This run uses the IHP SG13G2 PDK with a modified .lib file. The gates' delay, capacitance and power values were changed, so the results differ from those of the original IHP SG13G2. The other PDK files (.lef, .gds, wire RC) are unchanged.

File: src/rtl/dram_arb_pkg.sv
// rtl/dram_arb_pkg.sv - shared types and helpers for the two-port DRAM arbiter
package dram_arb_pkg;

    typedef enum logic {
        DRAM_WR = 1'b0,
        DRAM_RD = 1'b1
    } dram_cmd_t;

    typedef logic arb_id_t;

    localparam int ARB_NREQ = 2;

    function automatic logic [31:0] sat_inc(input logic [31:0] v, input logic en);
        return (en && (v != 32'hFFFF_FFFF)) ? v + 32'd1 : v;
    endfunction

endpackage

File: src/rtl/master_fifo.sv
// rtl/master_fifo.sv - DRAM request/response FIFO-style interface
interface master_fifo #(
    parameter int ADDR_W = 27,
    parameter int DATA_W = 128
);
    import dram_arb_pkg::*;

    typedef struct packed {
        dram_cmd_t         cmd;
        logic [ADDR_W-1:0] addr;
        logic [DATA_W-1:0] data;
    } req_t;

    typedef struct packed {
        logic [DATA_W-1:0] data;
    } rsp_t;

    logic clk;
    req_t req;
    logic req_en;
    logic req_rdy;
    rsp_t rsp;
    logic rsp_en;
    logic rsp_rdy;

    modport master (
        output clk, req, req_en, rsp_rdy,
        input  req_rdy, rsp, rsp_en
    );

    modport slave (
        input  clk, req, req_en, rsp_rdy,
        output req_rdy, rsp, rsp_en
    );

endinterface

File: src/rtl/arb_order_fifo.sv
// rtl/arb_order_fifo.sv - in-order requester-ID FIFO for outstanding reads
module arb_order_fifo
    import dram_arb_pkg::*;
#(
    parameter int DEPTH = 8
) (
    input  logic    clk,
    input  logic    rstn,
    input  logic    push,
    input  arb_id_t push_id,
    input  logic    pop,
    output logic    full,
    output logic    empty,
    output arb_id_t head
);

    localparam int PW = $clog2(DEPTH);

    arb_id_t       mem [DEPTH];
    logic [PW-1:0] wr_ptr;
    logic [PW-1:0] rd_ptr;
    logic [PW:0]   count;
    logic          do_push;
    logic          do_pop;

    assign full    = (count == (PW+1)'(DEPTH));
    assign empty   = (count == '0);
    assign head    = mem[rd_ptr];
    assign do_push = push && !full;
    assign do_pop  = pop && !empty;

    // Storage needs no reset; validity is tracked entirely by count.
    always_ff @(posedge clk) begin
        if (do_push) begin
            mem[wr_ptr] <= push_id;
        end
    end

    always_ff @(posedge clk or negedge rstn) begin
        if (!rstn) begin
            wr_ptr <= '0;
            rd_ptr <= '0;
            count  <= '0;
        end else begin
            if (do_push) begin
                wr_ptr <= wr_ptr + 1'b1;
            end
            if (do_pop) begin
                rd_ptr <= rd_ptr + 1'b1;
            end
            case ({do_push, do_pop})
                2'b10:   count <= count + 1'b1;
                2'b01:   count <= count - 1'b1;
                default: count <= count;
            endcase
        end
    end

endmodule

File: src/rtl/dram_arbiter.sv
// rtl/dram_arbiter.sv - round-robin arbiter sharing one DRAM port between two requesters
// Optional perf counters enabled by DRAM_ARB_PERF_EN.
module dram_arbiter
    import dram_arb_pkg::*;
#(
    parameter int ORDER_DEPTH = 8,
    parameter int ADDR_W      = 27,
    parameter int DATA_W      = 128
) (
    input  logic              clk,
    input  logic              rstn,
    master_fifo.master        fifo,
    input  logic              rq0_valid,
    output logic              rq0_ready,
    input  logic              rq0_cmd,
    input  logic [ADDR_W-1:0] rq0_addr,
    input  logic [DATA_W-1:0] rq0_data,
    output logic              rs0_valid,
    output logic [DATA_W-1:0] rs0_data,
    input  logic              rq1_valid,
    output logic              rq1_ready,
    input  logic              rq1_cmd,
    input  logic [ADDR_W-1:0] rq1_addr,
    input  logic [DATA_W-1:0] rq1_data,
    output logic              rs1_valid,
    output logic [DATA_W-1:0] rs1_data,
    output logic              order_err
`ifdef DRAM_ARB_PERF_EN
    ,
    output logic [31:0]       perf_rd0,
    output logic [31:0]       perf_rd1,
    output logic [31:0]       perf_wr0,
    output logic [31:0]       perf_wr1,
    output logic [31:0]       perf_stall
`endif
);

    logic [ARB_NREQ-1:0] elig;
    logic [ARB_NREQ-1:0] grant;
    logic                slot_free;
    arb_id_t             last_grant;
    arb_id_t             grant_id;
    arb_id_t             head_id;
    dram_cmd_t           sel_cmd;
    logic [ADDR_W-1:0]   sel_addr;
    logic [DATA_W-1:0]   sel_data;
    logic                tag_full;
    logic                tag_empty;
    logic                tag_push;
    logic                tag_pop;

    assign fifo.clk     = clk;
    assign fifo.rsp_rdy = 1'b1;
    assign rq0_ready    = grant[0];
    assign rq1_ready    = grant[1];

    always_comb begin
        slot_free = !fifo.req_en || fifo.req_rdy;
        elig[0]   = rq0_valid && ((dram_cmd_t'(rq0_cmd) == DRAM_WR) || !tag_full);
        elig[1]   = rq1_valid && ((dram_cmd_t'(rq1_cmd) == DRAM_WR) || !tag_full);
        grant     = '0;
        // On a tie, the requester that did not win last time goes first.
        if (slot_free) begin
            if (elig[0] && (!elig[1] || (last_grant == 1'b1))) begin
                grant[0] = 1'b1;
            end else if (elig[1]) begin
                grant[1] = 1'b1;
            end
        end
        grant_id = arb_id_t'(grant[1]);
        sel_cmd  = dram_cmd_t'(grant[1] ? rq1_cmd : rq0_cmd);
        sel_addr = grant[1] ? rq1_addr : rq0_addr;
        sel_data = grant[1] ? rq1_data : rq0_data;
        tag_push = (|grant) && (sel_cmd == DRAM_RD);
        tag_pop  = fifo.rsp_en && !tag_empty;
    end

    always_ff @(posedge clk or negedge rstn) begin
        if (!rstn) begin
            fifo.req    <= '0;
            fifo.req_en <= 1'b0;
            last_grant  <= 1'b1;
        end else if (slot_free) begin
            if (|grant) begin
                fifo.req.cmd  <= sel_cmd;
                fifo.req.addr <= sel_addr;
                fifo.req.data <= (sel_cmd == DRAM_RD) ? '0 : sel_data;
                fifo.req_en   <= 1'b1;
                last_grant    <= grant_id;
            end else begin
                fifo.req_en <= 1'b0;
            end
        end
    end

    arb_order_fifo #(
        .DEPTH (ORDER_DEPTH)
    ) u_order (
        .clk     (clk),
        .rstn    (rstn),
        .push    (tag_push),
        .push_id (grant_id),
        .pop     (tag_pop),
        .full    (tag_full),
        .empty   (tag_empty),
        .head    (head_id)
    );

    always_ff @(posedge clk or negedge rstn) begin
        if (!rstn) begin
            rs0_valid <= 1'b0;
            rs1_valid <= 1'b0;
            rs0_data  <= '0;
            rs1_data  <= '0;
            order_err <= 1'b0;
        end else begin
            rs0_valid <= tag_pop && (head_id == 1'b0);
            rs1_valid <= tag_pop && (head_id == 1'b1);
            if (tag_pop && (head_id == 1'b0)) begin
                rs0_data <= fifo.rsp.data;
            end
            if (tag_pop && (head_id == 1'b1)) begin
                rs1_data <= fifo.rsp.data;
            end
            // A beat with no recorded owner cannot be routed; flag it until reset.
            if (fifo.rsp_en && tag_empty) begin
                order_err <= 1'b1;
            end
        end
    end

`ifdef DRAM_ARB_PERF_EN
    always_ff @(posedge clk or negedge rstn) begin
        if (!rstn) begin
            perf_rd0   <= '0;
            perf_rd1   <= '0;
            perf_wr0   <= '0;
            perf_wr1   <= '0;
            perf_stall <= '0;
        end else begin
            perf_rd0   <= sat_inc(perf_rd0, grant[0] && (sel_cmd == DRAM_RD));
            perf_rd1   <= sat_inc(perf_rd1, grant[1] && (sel_cmd == DRAM_RD));
            perf_wr0   <= sat_inc(perf_wr0, grant[0] && (sel_cmd == DRAM_WR));
            perf_wr1   <= sat_inc(perf_wr1, grant[1] && (sel_cmd == DRAM_WR));
            perf_stall <= sat_inc(perf_stall, (rq0_valid && !grant[0]) || (rq1_valid && !grant[1]));
        end
    end
`endif

endmodule

File: src/flat_wrapper.sv
// flat-port wrapper written by rule: the top's interface ports become plain ports
module dram_arbiter_flat import dram_arb_pkg::*;
#(
    parameter int ORDER_DEPTH = 8,
    parameter int ADDR_W      = 27,
    parameter int DATA_W      = 128
)
  (clk, rstn, rq0_valid, rq0_ready, rq0_cmd, rq0_addr, rq0_data, rs0_valid, rs0_data, rq1_valid, rq1_ready, rq1_cmd, rq1_addr, rq1_data, rs1_valid, rs1_data, order_err, fifo_clk, fifo_req, fifo_req_en, fifo_rsp_rdy, fifo_req_rdy, fifo_rsp, fifo_rsp_en);
  master_fifo #(.ADDR_W(ADDR_W), .DATA_W(DATA_W)) fifo_i ();
  input  logic clk;
  input  logic rstn;
  input  logic rq0_valid;
  output logic rq0_ready;
  input  logic rq0_cmd;
  input  logic [ADDR_W-1:0] rq0_addr;
  input  logic [DATA_W-1:0] rq0_data;
  output logic rs0_valid;
  output logic [DATA_W-1:0] rs0_data;
  input  logic rq1_valid;
  output logic rq1_ready;
  input  logic rq1_cmd;
  input  logic [ADDR_W-1:0] rq1_addr;
  input  logic [DATA_W-1:0] rq1_data;
  output logic rs1_valid;
  output logic [DATA_W-1:0] rs1_data;
  output logic order_err;
  output wire logic [$bits(fifo_i.clk)-1:0] fifo_clk;
  output wire logic [$bits(fifo_i.req)-1:0] fifo_req;
  output wire logic [$bits(fifo_i.req_en)-1:0] fifo_req_en;
  output wire logic [$bits(fifo_i.rsp_rdy)-1:0] fifo_rsp_rdy;
  input wire logic [$bits(fifo_i.req_rdy)-1:0] fifo_req_rdy;
  input wire logic [$bits(fifo_i.rsp)-1:0] fifo_rsp;
  input wire logic [$bits(fifo_i.rsp_en)-1:0] fifo_rsp_en;
  assign fifo_clk = fifo_i.clk;
  assign fifo_req = fifo_i.req;
  assign fifo_req_en = fifo_i.req_en;
  assign fifo_rsp_rdy = fifo_i.rsp_rdy;
  assign fifo_i.req_rdy = fifo_req_rdy;
  assign fifo_i.rsp = fifo_rsp;
  assign fifo_i.rsp_en = fifo_rsp_en;
  dram_arbiter #(.ORDER_DEPTH(ORDER_DEPTH), .ADDR_W(ADDR_W), .DATA_W(DATA_W)) u_core (.clk(clk), .rstn(rstn), .fifo(fifo_i), .rq0_valid(rq0_valid), .rq0_ready(rq0_ready), .rq0_cmd(rq0_cmd), .rq0_addr(rq0_addr), .rq0_data(rq0_data), .rs0_valid(rs0_valid), .rs0_data(rs0_data), .rq1_valid(rq1_valid), .rq1_ready(rq1_ready), .rq1_cmd(rq1_cmd), .rq1_addr(rq1_addr), .rq1_data(rq1_data), .rs1_valid(rs1_valid), .rs1_data(rs1_data), .order_err(order_err));
endmodule
File: config.mk
export PLATFORM = ihp-sg13g2
export DESIGN_NAME = dram_arbiter_flat
export DESIGN_NICKNAME = d
export VERILOG_FILES = /design/src/rtl/dram_arb_pkg.sv /design/src/rtl/master_fifo.sv /design/src/rtl/arb_order_fifo.sv /design/src/rtl/dram_arbiter.sv /design/src/flat_wrapper.sv
export SDC_FILE = /design/constraint.sdc
export NUM_CORES = 1
export LEC_CHECK = 0
export ABC_AREA = 1
export ABC_CLOCK_PERIOD_IN_PS = 4200
export BUFFER_PORTS_ARGS = -buffer_cell sg13g2_buf_2
export CORE_MARGIN = 18
export CORE_UTILIZATION = 45
export DETAILED_ROUTE_END_ITERATION = 12
export GPL_TIMING_DRIVEN = 0
export HOLD_SLACK_MARGIN = 0.1
export LIB_FILES = /design/modified/sg13g2_stdcell_typ_1p20V_25C.lib
export PLACE_DENSITY_LB_ADDON = 0.08
export SYNTH_ARGS = -nofsm -noshare
export SYNTH_HDL_FRONTEND = slang
export SYNTH_SLANG_ARGS = --single-unit
File: constraint.sdc
create_clock -name clk -period 4.2 [get_ports clk]
set_clock_uncertainty 0.05 [all_clocks]
set_input_delay 0.21 -clock clk [delete_from_list [all_inputs] [get_ports clk]]
set_output_delay 0.21 -clock clk [all_outputs]
set_load 0.01 [all_outputs]
File: ihp-sg13g2_excerpts/config.mk
# Some lines of ihp-sg13g2/config.mk
# A value set with ?= is a default, which the design's own settings replace.
export DONT_USE_CELLS += \
sg13g2_lgcp_1 \
sg13g2_sighold \
sg13g2_slgcp_1 \
sg13g2_dfrbp_2
export CORE_MARGIN ?= 17.5
export PLACE_DENSITY ?= 0.65
export MIN_ROUTING_LAYER    ?= Metal2
export MAX_ROUTING_LAYER    ?= Metal5
File: ihp-sg13g2_excerpts/tech.lef
# Some lines of ihp-sg13g2/lef/sg13g2_tech.lef
LAYER Metal1
  TYPE ROUTING ;
  DIRECTION HORIZONTAL ;
  PITCH 0.42 ;
  WIDTH 0.16 ;
END Metal1
LAYER Metal2
  TYPE ROUTING ;
  DIRECTION VERTICAL ;
  PITCH 0.48 ;
  WIDTH 0.20 ;
END Metal2
LAYER Metal3
  TYPE ROUTING ;
  DIRECTION HORIZONTAL ;
  PITCH 0.42 ;
  WIDTH 0.20 ;
END Metal3
LAYER Metal4
  TYPE ROUTING ;
  DIRECTION VERTICAL ;
  PITCH 0.48 ;
  WIDTH 0.20 ;
END Metal4
LAYER Metal5
  TYPE ROUTING ;
  DIRECTION HORIZONTAL ;
  PITCH 0.42 ;
  WIDTH 0.20 ;
END Metal5
# Some lines of ihp-sg13g2/lef/sg13g2_stdcell.lef
SITE CoreSite
  CLASS CORE ;
  SIZE 0.48 BY 3.78 ;
END CoreSite
File: ihp-sg13g2_excerpts/setRC.tcl
# Some lines of ihp-sg13g2/setRC.tcl
# kohm/um and pF/um, for estimates until the routed wires are extracted.
set_layer_rc -layer Metal2 -resistance 2.53519E-03 -capacitance 1.69121E-04
set_layer_rc -layer Metal3 -resistance 1.54329E-03 -capacitance 1.82832E-04
set_layer_rc -layer Metal4 -resistance 6.31424E-04 -capacitance 1.66454E-04
set_layer_rc -layer Metal5 -resistance 6.84051E-04 -capacitance 8.57431E-05
set_wire_rc -signal -resistance 2.07259E-03 -capacitance 1.73072E-04
set_wire_rc -clock -resistance 2.48603E-03 -capacitance 1.44812E-04
File: ihp-sg13g2_excerpts/modified/cells.lib
/* modified .lib (not the original values) */
/* Excerpt of the modified library that the flow read. It holds, for a selection of cell families,
   the type with the most instances after synthesis of the first run. The tables are samples, cut to
   their first index points. Other cells, attributes and tables are omitted. */
/* /design/modified/sg13g2_stdcell_typ_1p20V_25C.lib (modified) */
library (sg13g2_stdcell_typ_1p20V_25C) {
  delay_model : table_lookup;
  capacitive_load_unit (1,pf);
  leakage_power_unit : "1pW";
  time_unit : "1ns";
  voltage_unit : "1V";
  nom_voltage : 1.2;
  power_lut_template (POWER_7x7ds1) {
    variable_1 : input_transition_time;
    variable_2 : total_output_net_capacitance;
  }
  lu_table_template (TIMING_DELAY_7x7ds1) {
    variable_1 : input_net_transition;
    variable_2 : total_output_net_capacitance;
  }
  power_lut_template (passive_POWER_7x1ds1) {
    variable_1 : input_transition_time;
  }
  cell (sg13g2_a21o_1) {
    area : 12.7008;
    cell_leakage_power : 254.857;
    pin (X) {
      direction : "output";
      function : "((A1*A2)+B1)";
      timing () {
        related_pin : "A1";
        timing_sense : positive_unate;
        timing_type : combinational;
        cell_rise (TIMING_DELAY_7x7ds1) {
          index_1 ("0.0186, 0.0966, 0.174");
          index_2 ("0.001, 0.0234");
          values ( \
            "0.117115, 0.219617", \
            "0.169132, 0.271816", \
            "0.205997, 0.310309" \
          );
        }
      }
      internal_power () {
        related_pin : "B1";
        rise_power (POWER_7x7ds1) {
          index_1 ("0.0186, 0.0966, 0.174");
          index_2 ("0.001, 0.0234");
          values ( \
            "0.00393037, 0.00419206", \
            "0.00370647, 0.00392857", \
            "0.00371092, 0.00385884" \
          );
        }
      }
    }
    pin (A1) {
      direction : "input";
      capacitance : 0.00244582;
    }
    pin (A2) {
      direction : "input";
      capacitance : 0.00252661;
    }
    pin (B1) {
      direction : "input";
      capacitance : 0.00236847;
    }
  }
  cell (sg13g2_buf_1) {
    area : 7.2576;
    cell_leakage_power : 153.341;
    pin (X) {
      direction : "output";
      function : "A";
      timing () {
        related_pin : "A";
        timing_sense : positive_unate;
        timing_type : combinational;
        cell_rise (TIMING_DELAY_7x7ds1) {
          index_1 ("0.0186, 0.0966");
          index_2 ("0.001, 0.0234");
          values ( \
            "0.0487069, 0.113009", \
            "0.0813148, 0.146243" \
          );
        }
      }
    }
    pin (A) {
      direction : "input";
      capacitance : 0.00228602;
    }
  }
  cell (sg13g2_dfrbpq_1) {
    area : 48.9888;
    cell_leakage_power : 576.883;
    pin (Q) {
      direction : "output";
      function : "IQ";
      timing () {
        related_pin : "CLK";
        timing_sense : non_unate;
        timing_type : rising_edge;
        cell_rise (TIMING_DELAY_7x7ds1) {
          index_1 ("0.0186, 0.0966");
          index_2 ("0.001, 0.0234");
          values ( \
            "0.200079, 0.283592", \
            "0.24817, 0.332419" \
          );
        }
      }
    }
    pin (CLK) {
      direction : "input";
      capacitance : 0.00307434;
      internal_power () {
        rise_power (passive_POWER_7x1ds1) {
          index_1 ("0.0186, 0.0966, 0.174");
          values ( \
            "0.00718042, 0.00692933, 0.00694648" \
          );
        }
      }
    }
    pin (D) {
      direction : "input";
      capacitance : 0.00157578;
    }
    pin (RESET_B) {
      direction : "input";
      capacitance : 0.00564619;
    }
    ff (IQ,IQN) {
      clear : "RESET_B'";
      clocked_on : "CLK";
      next_state : "D";
    }
  }
  cell (sg13g2_inv_1) {
    area : 5.4432;
    cell_leakage_power : 81.9042;
    pin (Y) {
      direction : "output";
      function : "!(A)";
      timing () {
        related_pin : "A";
        timing_sense : negative_unate;
        timing_type : combinational;
        cell_rise (TIMING_DELAY_7x7ds1) {
          index_1 ("0.0186, 0.0966, 0.174");
          index_2 ("0.001, 0.0234");
          values ( \
            "0.0357826, 0.147721", \
            "0.0693101, 0.221639", \
            "0.0860592, 0.280192" \
          );
        }
      }
    }
    pin (A) {
      direction : "input";
      capacitance : 0.0030395;
    }
  }
  cell (sg13g2_mux2_1) {
    area : 18.144;
    cell_leakage_power : 332.558;
    pin (X) {
      direction : "output";
      function : "(!S*A0)+(S*A1)";
      timing () {
        related_pin : "A0";
        timing_sense : positive_unate;
        timing_type : combinational;
        cell_rise (TIMING_DELAY_7x7ds1) {
          index_1 ("0.0186, 0.0966, 0.174");
          index_2 ("0.001, 0.0234, 0.039");
          values ( \
            "0.122087, 0.231219, 0.299815", \
            "0.176967, 0.286613, 0.355359", \
            "0.214313, 0.325339, 0.394305" \
          );
        }
      }
      internal_power () {
        related_pin : "S";
        rise_power (POWER_7x7ds1) {
          index_1 ("0.0186, 0.0966");
          index_2 ("0.001, 0.0234, 0.039");
          values ( \
            "0.00707988, 0.00737675, 0.0073982", \
            "0.00700864, 0.00729045, 0.007336" \
          );
        }
      }
    }
    pin (A0) {
      direction : "input";
      capacitance : 0.0025303;
    }
    pin (A1) {
      direction : "input";
      capacitance : 0.002625;
    }
    pin (S) {
      direction : "input";
      capacitance : 0.00459578;
    }
  }
  cell (sg13g2_nand2b_1) {
    area : 9.072;
    cell_leakage_power : 109.325;
    pin (Y) {
      direction : "output";
      function : "!(!A_N*B)";
      timing () {
        related_pin : "A_N";
        timing_sense : positive_unate;
        timing_type : combinational;
        cell_rise (TIMING_DELAY_7x7ds1) {
          index_1 ("0.0186, 0.0966");
          index_2 ("0.001, 0.0234");
          values ( \
            "0.0630288, 0.142251", \
            "0.103384, 0.183297" \
          );
        }
      }
    }
    pin (A_N) {
      direction : "input";
      capacitance : 0.00219734;
    }
    pin (B) {
      direction : "input";
      capacitance : 0.00296486;
    }
  }
  cell (sg13g2_nor2b_1) {
    area : 9.072;
    cell_leakage_power : 174.546;
    pin (Y) {
      direction : "output";
      function : "!(A+!B_N)";
      timing () {
        related_pin : "A";
        timing_sense : negative_unate;
        timing_type : combinational;
        cell_rise (TIMING_DELAY_7x7ds1) {
          index_1 ("0.0186, 0.0966, 0.174");
          index_2 ("0.001, 0.0234, 0.039");
          values ( \
            "0.0515701, 0.245408, 0.377054", \
            "0.085051, 0.296906, 0.428719", \
            "0.1031, 0.345731, 0.479623" \
          );
        }
      }
    }
    pin (A) {
      direction : "input";
      capacitance : 0.00263113;
    }
    pin (B_N) {
      direction : "input";
      capacitance : 0.00203934;
    }
  }
  cell (sg13g2_o21ai_1) {
    area : 9.072;
    cell_leakage_power : 124.107;
    pin (Y) {
      direction : "output";
      function : "!((A1+A2)*B1)";
      timing () {
        related_pin : "A1";
        timing_sense : negative_unate;
        timing_type : combinational;
        cell_rise (TIMING_DELAY_7x7ds1) {
          index_1 ("0.0186, 0.0966, 0.174");
          index_2 ("0.001, 0.0234, 0.039");
          values ( \
            "0.0721888, 0.241517, 0.357463", \
            "0.102976, 0.276515, 0.392766", \
            "0.122995, 0.306466, 0.423143" \
          );
        }
      }
    }
    pin (A1) {
      direction : "input";
      capacitance : 0.00374242;
    }
    pin (A2) {
      direction : "input";
      capacitance : 0.00370807;
    }
    pin (B1) {
      direction : "input";
      capacitance : 0.00356269;
    }
  }
  cell (sg13g2_tiehi) {
    area : 7.2576;
    cell_leakage_power : 63.8727;
    pin (L_HI) {
      direction : "output";
      function : "1";
    }
  }
  cell (sg13g2_xnor2_1) {
    area : 14.5152;
    cell_leakage_power : 229.825;
    pin (Y) {
      direction : "output";
      function : "!(A^B)";
      timing () {
        related_pin : "A";
        timing_sense : non_unate;
        timing_type : combinational;
        cell_rise (TIMING_DELAY_7x7ds1) {
          index_1 ("0.0186, 0.0966");
          index_2 ("0.001, 0.0234");
          values ( \
            "0.0527642, 0.180823", \
            "0.0794797, 0.212026" \
          );
        }
      }
    }
    pin (A) {
      direction : "input";
      capacitance : 0.00713967;
    }
    pin (B) {
      direction : "input";
      capacitance : 0.00646215;
    }
  }
}
The following results are with the modified .lib, not the original.
# Use of the excerpt's cells after synthesis of the first run
[synth_cells_by_type] cell_type="dfrbpq_1" count=435 total_area_um2=21310.1
[synth_cells_by_type] cell_type="mux2_1" count=256 total_area_um2=4644.9
[synth_cells_by_type] cell_type="o21ai_1" count=141 total_area_um2=1279.2
[synth_cells_by_type] cell_type="a21o_1" count=131 total_area_um2=1663.8
[synth_cells_by_type] cell_type="nand2b_1" count=131 total_area_um2=1188.4
[synth_cells_by_type] cell_type="nor2b_1" count=131 total_area_um2=1188.4
[synth_cells_by_type] cell_type="buf_1" count=50 total_area_um2=362.9
[synth_cells_by_type] cell_type="inv_1" count=13 total_area_um2=70.8
[synth_cells_by_type] cell_type="xnor2_1" count=9 total_area_um2=130.6
[synth_cells_by_type] cell_type="tiehi" count=1 total_area_um2=7.3
[synth_cells_by_type] cell_type="other types (16)" count=229 total_area_um2=2141.0
[synth_cells_by_type] cell_type="all cells" count=1527 total_area_um2=33987.3

The following results are with the modified .lib, not the original.
==> flow_metrics.tcl, run 1 <==
set metrics [dict create \
    nets 3316 \
    timing.final.crit_share_pct 70.26 \
    path_delay_family "buffers and inverters" \
    ant_nets 0 \
    power_switching_w 0.004441 \
    first_pass_iters 4 \
    grt_util_metal3_pct 22.97 \
    switching_share_pct 30.84 \
    num_tap_cells 0 \
    insertion_delay_ns 0.40 \
    ys_types 26 \
    cpMaxStageDelayCell "dlygate4sd3_1" \
    cp.depth 15 \
    vias 16950 \
    area_delta_synth_final_pct 46.45 \
    worst_path_most_repeated_cell "buf_1" \
    hold_depth 4 \
    hpwl_mm 86.23 \
    slowest_delay_ns 0.38 \
    dp.cells 2568 \
    gp_congestion 0.6452 \
    drv_fanout 0 \
    layout_common_cells "902 x buf_2, 435 x dfrbpq_1, 256 x mux2_1" \
    min_period_ns 2.951 \
    rsz0062_at_grt "false" \
    worst_setup_path_end_kind "register" \
    placed_area_um2 43110 \
    ios 866 \
    startpoint_type "register" \
    drt_iter0_markers 899 \
    max_freq_mhz 338.9 \
    cp.arrival_ns 3.14 \
    cp_cell_sequence "nor2_2, nand4_1, nand3_1, inv_2, nand2_2, buf_8, buf_2, buf_1, buf_2, buf_1, buf_1, buf_1, nand3_1, nand3_1, dlygate4sd3_1" \
    grt_pass1_wl_mm 151.6 \
    dieArea_um2 96610 \
    synth.avg_cell_area_um2 22.26 \
    layout-drive-gt1-share_pct 34.91 \
    final_max_slew_viol_count 0 \
    die_y_um 310.8 \
    worstMarginPinSlew_ns 0.3697 \
    crit_buf_inv 9 \
    final_common_cell "buf_2" \
    die_w_um 310.8 \
    row_count 72 \
    grt_max_degree 11 \
    syn_inst 1527 \
    maxCapViolations 0 \
    grt_usage_pct 14.00 \
    place_ws_ns 1.645 \
    critPathMaxFanout 8 \
    port-buffer-count 864 \
    drt_wl_total_mm 108.2 \
    cell_internal_pwr_w 0.009955 \
    grtUsagemetal2_pct 33.46 \
    hold_viol 0 \
    ys_seq_area_share_pct 62.70 \
    drt-wirelength-per-cell_um 37.71 \
    drc 0 \
    viasPerCell 5.907 \
    antenna_cells 0 \
    p_seq_share_pct 41.2 \
    clkPwrFrac_pct 23.8 \
    worst_slack_ns 1.249 \
    stdcell_area_um2 49770 \
    grt_util_metal4_pct 0.4296 \
    synth_area_um2 33990 \
    crit_type "reg2reg" \
    share_comb_of_total_power_pct 35.0 \
    p_leak_nw 2368 \
    r2r_cells 15 \
    coreArea_um2 74720 \
    post_cts_resized 0 \
    yosys_warnings 1 \
    grt_pass1_vias 17870 \
    grt-ovfl-total 0 \
    finalSetupViolCount 0 \
    ys_ff_latch 435 \
    cts_tree "done" \
    nFillCells 3388 \
    grt-busiest-layer "Metal2" \
    start_util_pct 45.48 \
    worstPathRequired_ns 4.39 \
    slew_headroom_pct 85.26 \
    final_cells 2870 \
    worstHoldPathType "in2reg" \
    cts.clk_slew.worst_paths_ns 0.03 \
    antenna_found_initial 0 \
    powerDensity_nw_per_um2 289.3 \
    ir_worst_vdd_mv 6.431 \
    status "complete, no violations" \
]
==> cells by family after synthesis <==
| group | after synthesis | synth area share, % |
|---|---|---|
| simple gates | 426 | 11.01 |
| compound gates | 277 | 8.808 |
| mux | 256 | 13.67 |
| buf+inv | 123 | 3.406 |
| xor+xnor | 9 | 0.3844 |
| flops | 435 | 62.70 |
| other cells | 1 | 0.02135 |
==> synth_stat cells <==
library cell | number | area share [%]
a21o_1 | 131 | 4.9
a21oi_1 | 4 | 0.11
a21oi_2 | 1 | 0.043
buf_1 | 50 | 1.1
buf_2 | 38 | 1.0
buf_4 | 5 | 0.21
buf_8 | 11 | 0.76
dfrbpq_1 | 435 | 63
inv_1 | 13 | 0.21
inv_2 | 5 | 0.11
inv_4 | 1 | 0.032
mux2_1 | 256 | 14
nand2_1 | 80 | 1.7
nand2_2 | 3 | 0.096
nand2b_1 | 131 | 3.5
nand2b_2 | 1 | 0.043
nand3_1 | 71 | 1.9
nand3b_1 | 1 | 0.037
nand4_1 | 2 | 0.064
nor2_1 | 2 | 0.043
nor2_2 | 3 | 0.096
nor2b_1 | 131 | 3.5
nor2b_2 | 1 | 0.037
o21ai_1 | 141 | 3.8
tiehi | 1 | 0.021
xnor2_1 | 9 | 0.38
==> worst reg2reg max path: stages (launching register included) <==
cell	delay, ns
dfrbpq_1	0.28
nor2_2	0.15
nand4_1	0.19
nand3_1	0.15
inv_2	0.09
nand2_2	0.06
buf_8	0.08
buf_2	0.11
buf_1	0.26
buf_2	0.16
buf_1	0.18
buf_1	0.15
buf_1	0.23
nand3_1	0.19
nand3_1	0.10
dlygate4sd3_1	0.38
==> power groups by stage <==
stage	sequential (W)	combinational [W]	clock (W)
after detailed placement	0.00591	0.00477	0.0000117
after global routing	0.00606	0.00538	0.00358
after floorplan	0.00616	0.00187	0.00000621
final	0.00593	0.00504	0.00342
after global placement	0.00595	0.00455	0.0000117
after CTS	0.00591	0.00500	0.00342
==> repair_timing <==
action / in CTS / in global routing
hold buffers: 230 / 2
hold endpoints to repair: 332 / 2
setup buffers: 0 / 0
==> routing by layer <==
metal   up-vias  wire length [µm]
Metal5        -               438
Metal4       18              3730
Metal3      450             49490
Metal2     8235             54590
Metal1     8250                 -
==> state kept, by name, indices dropped and copies added, names as in the netlist <==
register / cells
u_core.fifo.req: 156
u_core.u_order.count: 4
u_core.order_err: 1
u_core.last_grant: 1
u_core.rs0_valid: 1
u_core.u_order.wr_ptr: 3
u_core.u_order.mem: 8
u_core.u_order.rd_ptr: 3
u_core.rs1_data: 128
u_core.fifo.req_en: 1
u_core.rs1_valid: 1
u_core.rs0_data: 128
==> metrics by stage <==
step	util [%]	total power [W]	TNS, ns	hold slack, ns
4_1_cts	66.56	0.01433	0	0.1005
3_3_place_gp	56.05	0.01051	-791.98	0.2751
5_1_grt	66.61	0.01502	0	0.1013
2_1_floorplan	-	0.008029	0	0.2267
6_report	66.61	0.01440	0	0.1358
3_5_place_dp	57.69	0.01069	0	0.2751
==> layout make-up <==
cell class | count | area, µm² | area share (%)
clock buffer | 70 | 2878 | 5.781
multi-input combinational | 968 | 11510 | 23.13
sequential | 435 | 21310 | 42.81
timing repair buffer | 1265 | 12850 | 25.82
tie | 9 | 65.32 | 0.1312
inverter | 19 | 117.9 | 0.2369
buffer | 104 | 1040 | 2.089
==> worst paths after layout <==
path,startpoint,to,slack (ns)
worst min register to register,u_core.u_order.mem[4]$_DFFE_PP_,u_core.u_order.mem[4]$_DFFE_PP_,0.31
min in group asynchronous,rstn,u_core.rs1_data[28]$_DFFE_PN0P_,0.41
worst max-delay path,u_core.u_order.count[2]$_DFFE_PN0P_,u_core.fifo.req[150]$_DFFE_PN0P_,1.25
worst max register to register,u_core.u_order.count[2]$_DFFE_PN0P_,u_core.fifo.req[150]$_DFFE_PN0P_,1.25
max in group asynchronous,rstn,u_core.fifo.req[147]$_DFFE_PN0P_,2.87
worst min-delay path,rq1_data[87],u_core.fifo.req[87]$_DFFE_PN0P_,0.14
Note: power is estimated with default switching activity, not from simulation.
==> run 2, diff against run 1 <==
--- a/config.mk
+++ b/config.mk
@@ -6,10 +6,10 @@
 export NUM_CORES = 1
 export LEC_CHECK = 0
 export ABC_AREA = 1
-export ABC_CLOCK_PERIOD_IN_PS = 4200
+export ABC_CLOCK_PERIOD_IN_PS = 2500
 export BUFFER_PORTS_ARGS = -buffer_cell sg13g2_buf_2
 export CORE_MARGIN = 18
-export CORE_UTILIZATION = 45
+export CORE_UTILIZATION = 44
 export DETAILED_ROUTE_END_ITERATION = 12
 export GPL_TIMING_DRIVEN = 0
 export HOLD_SLACK_MARGIN = 0.1
==> constraint.sdc (replaced) <==
create_clock -name clk -period 2.5 [get_ports clk]
set_clock_uncertainty 0.05 [all_clocks]
set_input_delay 0.125 -clock clk [delete_from_list [all_inputs] [get_ports clk]]
set_output_delay 0.125 -clock clk [all_outputs]
set_load 0.01 [all_outputs]
The following results are with the modified .lib, not the original.
==> run 2 against run 1 <==
Against the previous run: via count rose by 4.6%; clock power rose by 80%; total power rose by 71%; register-to-register slack got worse by 1.1 ns; setup slack got worse by 1.1 ns; hold slack improved by 0.0015 ns; maximum frequency rose by 26%; non-clock buffer count rose by 110; critical path depth fell by 1; count of clock-buffer cells in the layout did not move; final area rose by 4.3%; cell count rose by 3.8%; critical path type unchanged; highest routed layer unchanged.
==> flow_metrics.tcl, run 2 (synthesis results as in run 1) <==
set metrics [dict create \
    placed_area_um2 43100 \
    r2r-start "u_core.u_order.count[1]$_DFFE_PN0P_" \
    min_period_ns 2.333 \
    coreArea_um2 76560 \
    drt_wl_total_mm 111.8 \
    worstHoldPathType "in2reg" \
    num_tap_cells 0 \
    vias 17730 \
    worstPathRequired_ns 2.64 \
    ir_worst_vdd_mv 10.35 \
    hp-start "rq1_data[15]" \
    nFillCells 3362 \
    hold_viol 0 \
    finalSetupViolCount 0 \
    crit_start "u_core.u_order.count[1]$_DFFE_PN0P_" \
    drt_iter0_markers 1048 \
    status "complete, no violations" \
    rsz0062_at_grt "false" \
    grt_max_degree 11 \
    ant_nets 0 \
    rrSetupSlack_ns 0.17 \
    cts.clk_slew.worst_paths_ns 0.02 \
    largest_reg_flops 156 \
    first_pass_iters 5 \
    cts_tree "done" \
    min_to "u_core.fifo.req[15]$_DFFE_PN0P_" \
    hold_depth 4 \
    worst_setup_path_end_kind "register" \
    dieArea_um2 98550 \
    start_util_pct 44.39 \
    row_count 73 \
    reg2reg_to "u_core.fifo.req[114]$_DFFE_PN0P_" \
    final_common_cell "buf_2" \
    cp.arrival_ns 2.47 \
    gp_congestion 0.6209 \
    antenna_cells 0 \
    port-buffer-count 864 \
    regMostFlops "u_core.fifo.req" \
    grt_usage_pct 14.24 \
    reg_top3 "u_core.fifo.req x156, u_core.rs0_data x128, u_core.rs1_data x128" \
    grt_pass1_wl_mm 157.2 \
    slew_headroom_pct 88.43 \
    critPathMaxFanout 8 \
    nets 3426 \
    timing.final.crit_share_pct 93.33 \
    drc 0 \
    maxCapViolations 0 \
    grt-ovfl-total 0 \
    drt-wirelength-per-cell_um 37.51 \
    max_freq_mhz 428.6 \
    die_y_um 313.9 \
    hpwl_mm 85.60 \
    viasPerCell 5.950 \
    stdcell_area_um2 51910 \
    startpoint_type "register" \
    insertion_delay_ns 0.34 \
    antenna_found_initial 0 \
    die_w_um 313.9 \
    p_total_w 0.02462 \
    final_util_pct 67.81 \
    layout-drive-gt1-share_pct 34.97 \
    ios 866 \
    p_leak_nw 2428 \
    grt_pass1_vias 18700 \
    drv_fanout 0 \
    area_delta_synth_final_pct 52.74 \
    worstMarginPinSlew_ns 0.2901 \
    r2r_cells 14 \
    layout_common_cells "925 x buf_2, 433 x dfrbpq_1, 338 x dlygate4sd3_1" \
    powerDensity_nw_per_um2 474.2 \
    final_max_slew_viol_count 0 \
    crit_type "reg2reg" \
]
==> run 2: cell count changes in the layout (fill, tap and decap cells not counted), sizes merged <==
cell and delta:
dlygate4sd3 +106, buf +4
==> run 2: stage by stage <==
step           cells  setup slack, ns  TNS (ns)  hold slack [ns]
3_3_place_gp    2399           -3.743  -1496.04           0.1901
6_report        2980           0.1668         0           0.1373
5_1_grt         2980         0.005618         0           0.1033
2_1_floorplan   1535           0.7057         0           0.1417
4_1_cts         2973         0.004363         0           0.1011
3_5_place_dp    2566          -0.1179    -2.586           0.1901
==> run 2: final cells by class <==
| class | instances | area (µm²) | share of cell area, % |
|---|---|---|---|
| sequential | 435 | 21310 | 41.06 |
| inverter | 19 | 117.9 | 0.2272 |
| timing repair buffer | 1375 | 14690 | 28.29 |
| buffer | 104 | 1041 | 2.006 |
| clock buffer | 70 | 3139 | 6.046 |
| tie | 9 | 65.32 | 0.1258 |
| multi-input combinational | 968 | 11550 | 22.25 |
==> run 2: per-layer routing <==
layer	GRT usage (%)	vias up	wire, µm
Metal3	22.79	597	49920
Metal2	34.56	8665	57000
Metal4	0.8457	4	4865
Metal5	0	-	7
Metal1	-	8465	-
==> run 2: worst max-delay path by stage <==
stage                                                     end  cells past startpoint  slack (ns)
after detailed placement      u_core.fifo.req[18]$_DFFE_PN0P_                     14       -0.12
after global routing           u_core.rs1_data[6]$_DFFE_PN0P_                     12       0.006
after global placement        u_core.fifo.req[57]$_DFFE_PN0P_                      1       -3.74
final                        u_core.fifo.req[114]$_DFFE_PN0P_                     14        0.17
after CTS                     u_core.rs1_data[22]$_DFFE_PN0P_                     12       0.004
after floorplan           u_core.u_order.count[2]$_DFFE_PN0P_                     14        0.71
==> run 2: critical path, stage by stage, from the launching register on <==
cell and delay [ns]:
dfrbpq_2 0.26, nor2_2 0.13, nand4_1 0.19, nand3_1 0.15, nand2_2 0.09, nand2_2 0.06, buf_8 0.08, buf_2 0.08
buf_2 0.13, buf_1 0.13, buf_4 0.13, o21ai_1 0.07, dlygate4sd3_1 0.38, nor2b_1 0.11, a21o_1 0.14
==> run 2: report_power, final <==
| part | switching (W) | total, W | internal, W |
|---|---|---|---|
| Combinational | 0.00425 | 0.00848 | 0.00423 |
| Clock | 0.00219 | 0.00617 | 0.00398 |
| Sequential | 0.00105 | 0.00997 | 0.00892 |
| Total | 0.00749 | 0.0246 | 0.0171 |
==> run 2: what timing repair did <==
action	4_1_cts	5_1_grt
setup buffers	0	5
setup endpoints to repair	89	260
gates resized for setup	6	39
endpoints found under the hold margin	380	0
hold buffers	338	0
pin swaps	1	4
==> run 3, diff against run 2 <==
--- a/config.mk
+++ b/config.mk
@@ -6,10 +6,11 @@
 export NUM_CORES = 1
 export LEC_CHECK = 0
 export ABC_AREA = 1
-export ABC_CLOCK_PERIOD_IN_PS = 2500
+export ABC_CLOCK_PERIOD_IN_PS = 2850
 export BUFFER_PORTS_ARGS = -buffer_cell sg13g2_buf_2
+export CORE_ASPECT_RATIO = 0.5
 export CORE_MARGIN = 18
-export CORE_UTILIZATION = 44
+export CORE_UTILIZATION = 45
 export DETAILED_ROUTE_END_ITERATION = 12
 export GPL_TIMING_DRIVEN = 0
 export HOLD_SLACK_MARGIN = 0.1
==> constraint.sdc (replaced) <==
create_clock -name clk -period 2.85 [get_ports clk]
set_clock_uncertainty 0.05 [all_clocks]
set_input_delay 0.1425 -clock clk [delete_from_list [all_inputs] [get_ports clk]]
set_output_delay 0.1425 -clock clk [all_outputs]
set_load 0.01 [all_outputs]
The following results are with the modified .lib, not the original.
==> run 3 against run 2 <==
Against the previous run: sequential share of layout area decreased by 0.28 points; combinational power down 12%; sequential power decreased by 13%; utilization increased by 2.0 points; clock power shrank 12%; total power is 12% lower; flip-flop and latch count unchanged; via count fell by 1.5%; first-iteration DRC count is 19% higher; critical path depth increased by 1; count of clock-buffer cells in the layout is the same; critical path type unchanged; critical endpoint is now u_core.fifo.req[68]$_DFFE_PN0P_; largest cell class unchanged; highest routed layer unchanged.
==> flow_metrics.tcl, run 3 (synthesis results as in run 1) <==
set metrics [dict create \
    drt-wirelength-per-cell_um 36.06 \
    worstPathRequired_ns 2.99 \
    timing.final.crit_share_pct 95.25 \
    regMostFlops "u_core.fifo.req" \
    drt_iter0_markers 1249 \
    layout-drive-gt1-share_pct 33.51 \
    grt-ovfl-total 0 \
    drt_wl_total_mm 108.4 \
    powerDensity_nw_per_um2 413.1 \
    largest_reg_flops 156 \
    min_period_ns 2.715 \
    row_count 51 \
    p_leak_nw 2282 \
    nFillCells 3294 \
    worst_setup_path_end_kind "register" \
    dieArea_um2 97810 \
    crit_type "reg2reg" \
    layout_common_cells "907 x buf_2, 435 x dfrbpq_1, 367 x dlygate4sd3_1" \
    critPathMaxFanout 8 \
    area_delta_synth_final_pct 53.75 \
    hold_viol 0 \
    worstHoldPathType "in2reg" \
    coreArea_um2 74860 \
    drv_fanout 0 \
    vias 17460 \
    grt_usage_pct 13.64 \
    num_tap_cells 0 \
    viasPerCell 5.808 \
    final_max_slew_viol_count 0 \
    nets 3451 \
    ios 866 \
    gp_congestion 0.5753 \
    cp.arrival_ns 2.86 \
    grt_max_degree 9 \
    hpwl_mm 84.65 \
    first_pass_iters 8 \
    die_w_um 424.7 \
    status "complete, no violations" \
    max_freq_mhz 368.4 \
    antenna_found_initial 1 \
    worstMarginPinSlew_ns 0.3205 \
    insertion_delay_ns 0.34 \
    startpoint_type "register" \
    ant_nets 0 \
    postCtsSetupRepairBufs 0 \
    final_util_pct 69.80 \
    grt_pass1_vias 18160 \
    reg_top3 "u_core.fifo.req x156, u_core.rs0_data x128, u_core.rs1_data x128" \
    die_y_um 230.3 \
    final_common_cell "buf_2" \
    port-buffer-count 864 \
    grt_pass1_wl_mm 150.5 \
    p_total_w 0.02158 \
    start_util_pct 45.40 \
    cts_tree "done" \
    finalSetupViolCount 0 \
    drc 0 \
    maxCapViolations 0 \
    ir_worst_vdd_mv 9.022 \
    slew_headroom_pct 87.22 \
    cts.clk_slew.worst_paths_ns 0.03 \
]
## run 3: critical path, stage by stage (launching register included)
cell and delay (ns):
dfrbpq_1 0.27, nor2_2 0.15, nand4_1 0.17, nand3_1 0.14, inv_2 0.09, nand2_2 0.06, buf_8 0.08, buf_2 0.11
buf_2 0.18, buf_1 0.15, buf_1 0.20, nand2b_1 0.15, o21ai_1 0.09, dlygate4sd3_1 0.42, nor2b_1 0.07, a21o_1 0.17
## run 3: area by class of cell
| cell class | instances | area [µm²] | area share (%) |
|---|---|---|---|
| Timing Repair Buffer | 1400 | 15070 | 28.83 |
| Sequential cell | 435 | 21310 | 40.78 |
| Tie cell | 9 | 65.32 | 0.1250 |
| Multi-Input combinational cell | 968 | 11510 | 22.03 |
| Buffer | 104 | 1040 | 1.990 |
| Antenna cell | 1 | 5.443 | 0.01042 |
| Clock buffer | 70 | 3139 | 6.007 |
| Inverter | 19 | 117.9 | 0.2257 |
## run 3: what timing repair did
action / CTS / global route
endpoints found under the hold margin: 394 / 1
setup endpoints to repair: 0 / 27
hold buffers: 366 / 1
gates resized for setup: 0 / 5
## run 3: final timing paths
check	startpoint	slack [ns]	depth (start not counted)	to
min in group asynchronous	rstn	0.37	3	u_core.rs1_data[75]$_DFFE_PN0P_
max in group asynchronous	rstn	1.44	6	u_core.rs1_data[32]$_DFFE_PN0P_
worst min-delay path	rq1_data[109]	0.17	4	u_core.fifo.req[109]$_DFFE_PN0P_
worst min register to register	u_core.order_err$_DFFE_PN0P_	0.31	1	u_core.order_err$_DFFE_PN0P_
worst max-delay path	u_core.u_order.count[2]$_DFFE_PN0P_	0.14	15	u_core.fifo.req[68]$_DFFE_PN0P_
worst max register to register	u_core.u_order.count[2]$_DFFE_PN0P_	0.14	15	u_core.fifo.req[68]$_DFFE_PN0P_
## run 3: where the power goes
part | internal [W] | switching (W)
Sequential | 0.00782 | 0.000875
Clock | 0.00349 | 0.00191
Combinational | 0.00386 | 0.00363
Total | 0.0152 | 0.00641
## run 3: routing by layer
metal	share of wire [%]	track usage (%)	wire, µm
Metal2	58	36.93	63220
Metal3	36	18.22	39560
Metal4	4.4	1.140	4750
Metal5	0.81	0.4135	874
## run 3: stage by stage
stage                     hold slack (ns)   TNS, ns  setup WS, ns  area, µm²  instances
after global routing               0.1132  -0.02790      -0.02790      52250       3006
after floorplan                    0.1592         0         1.056      34050       1535
after global placement             0.2076  -1421.67        -3.697      41880       2399
after detailed placement           0.2076         0        0.2154      43120       2569
final                              0.1651         0        0.1352      52250       3006
after CTS                          0.1003         0       0.01609      52220       3004
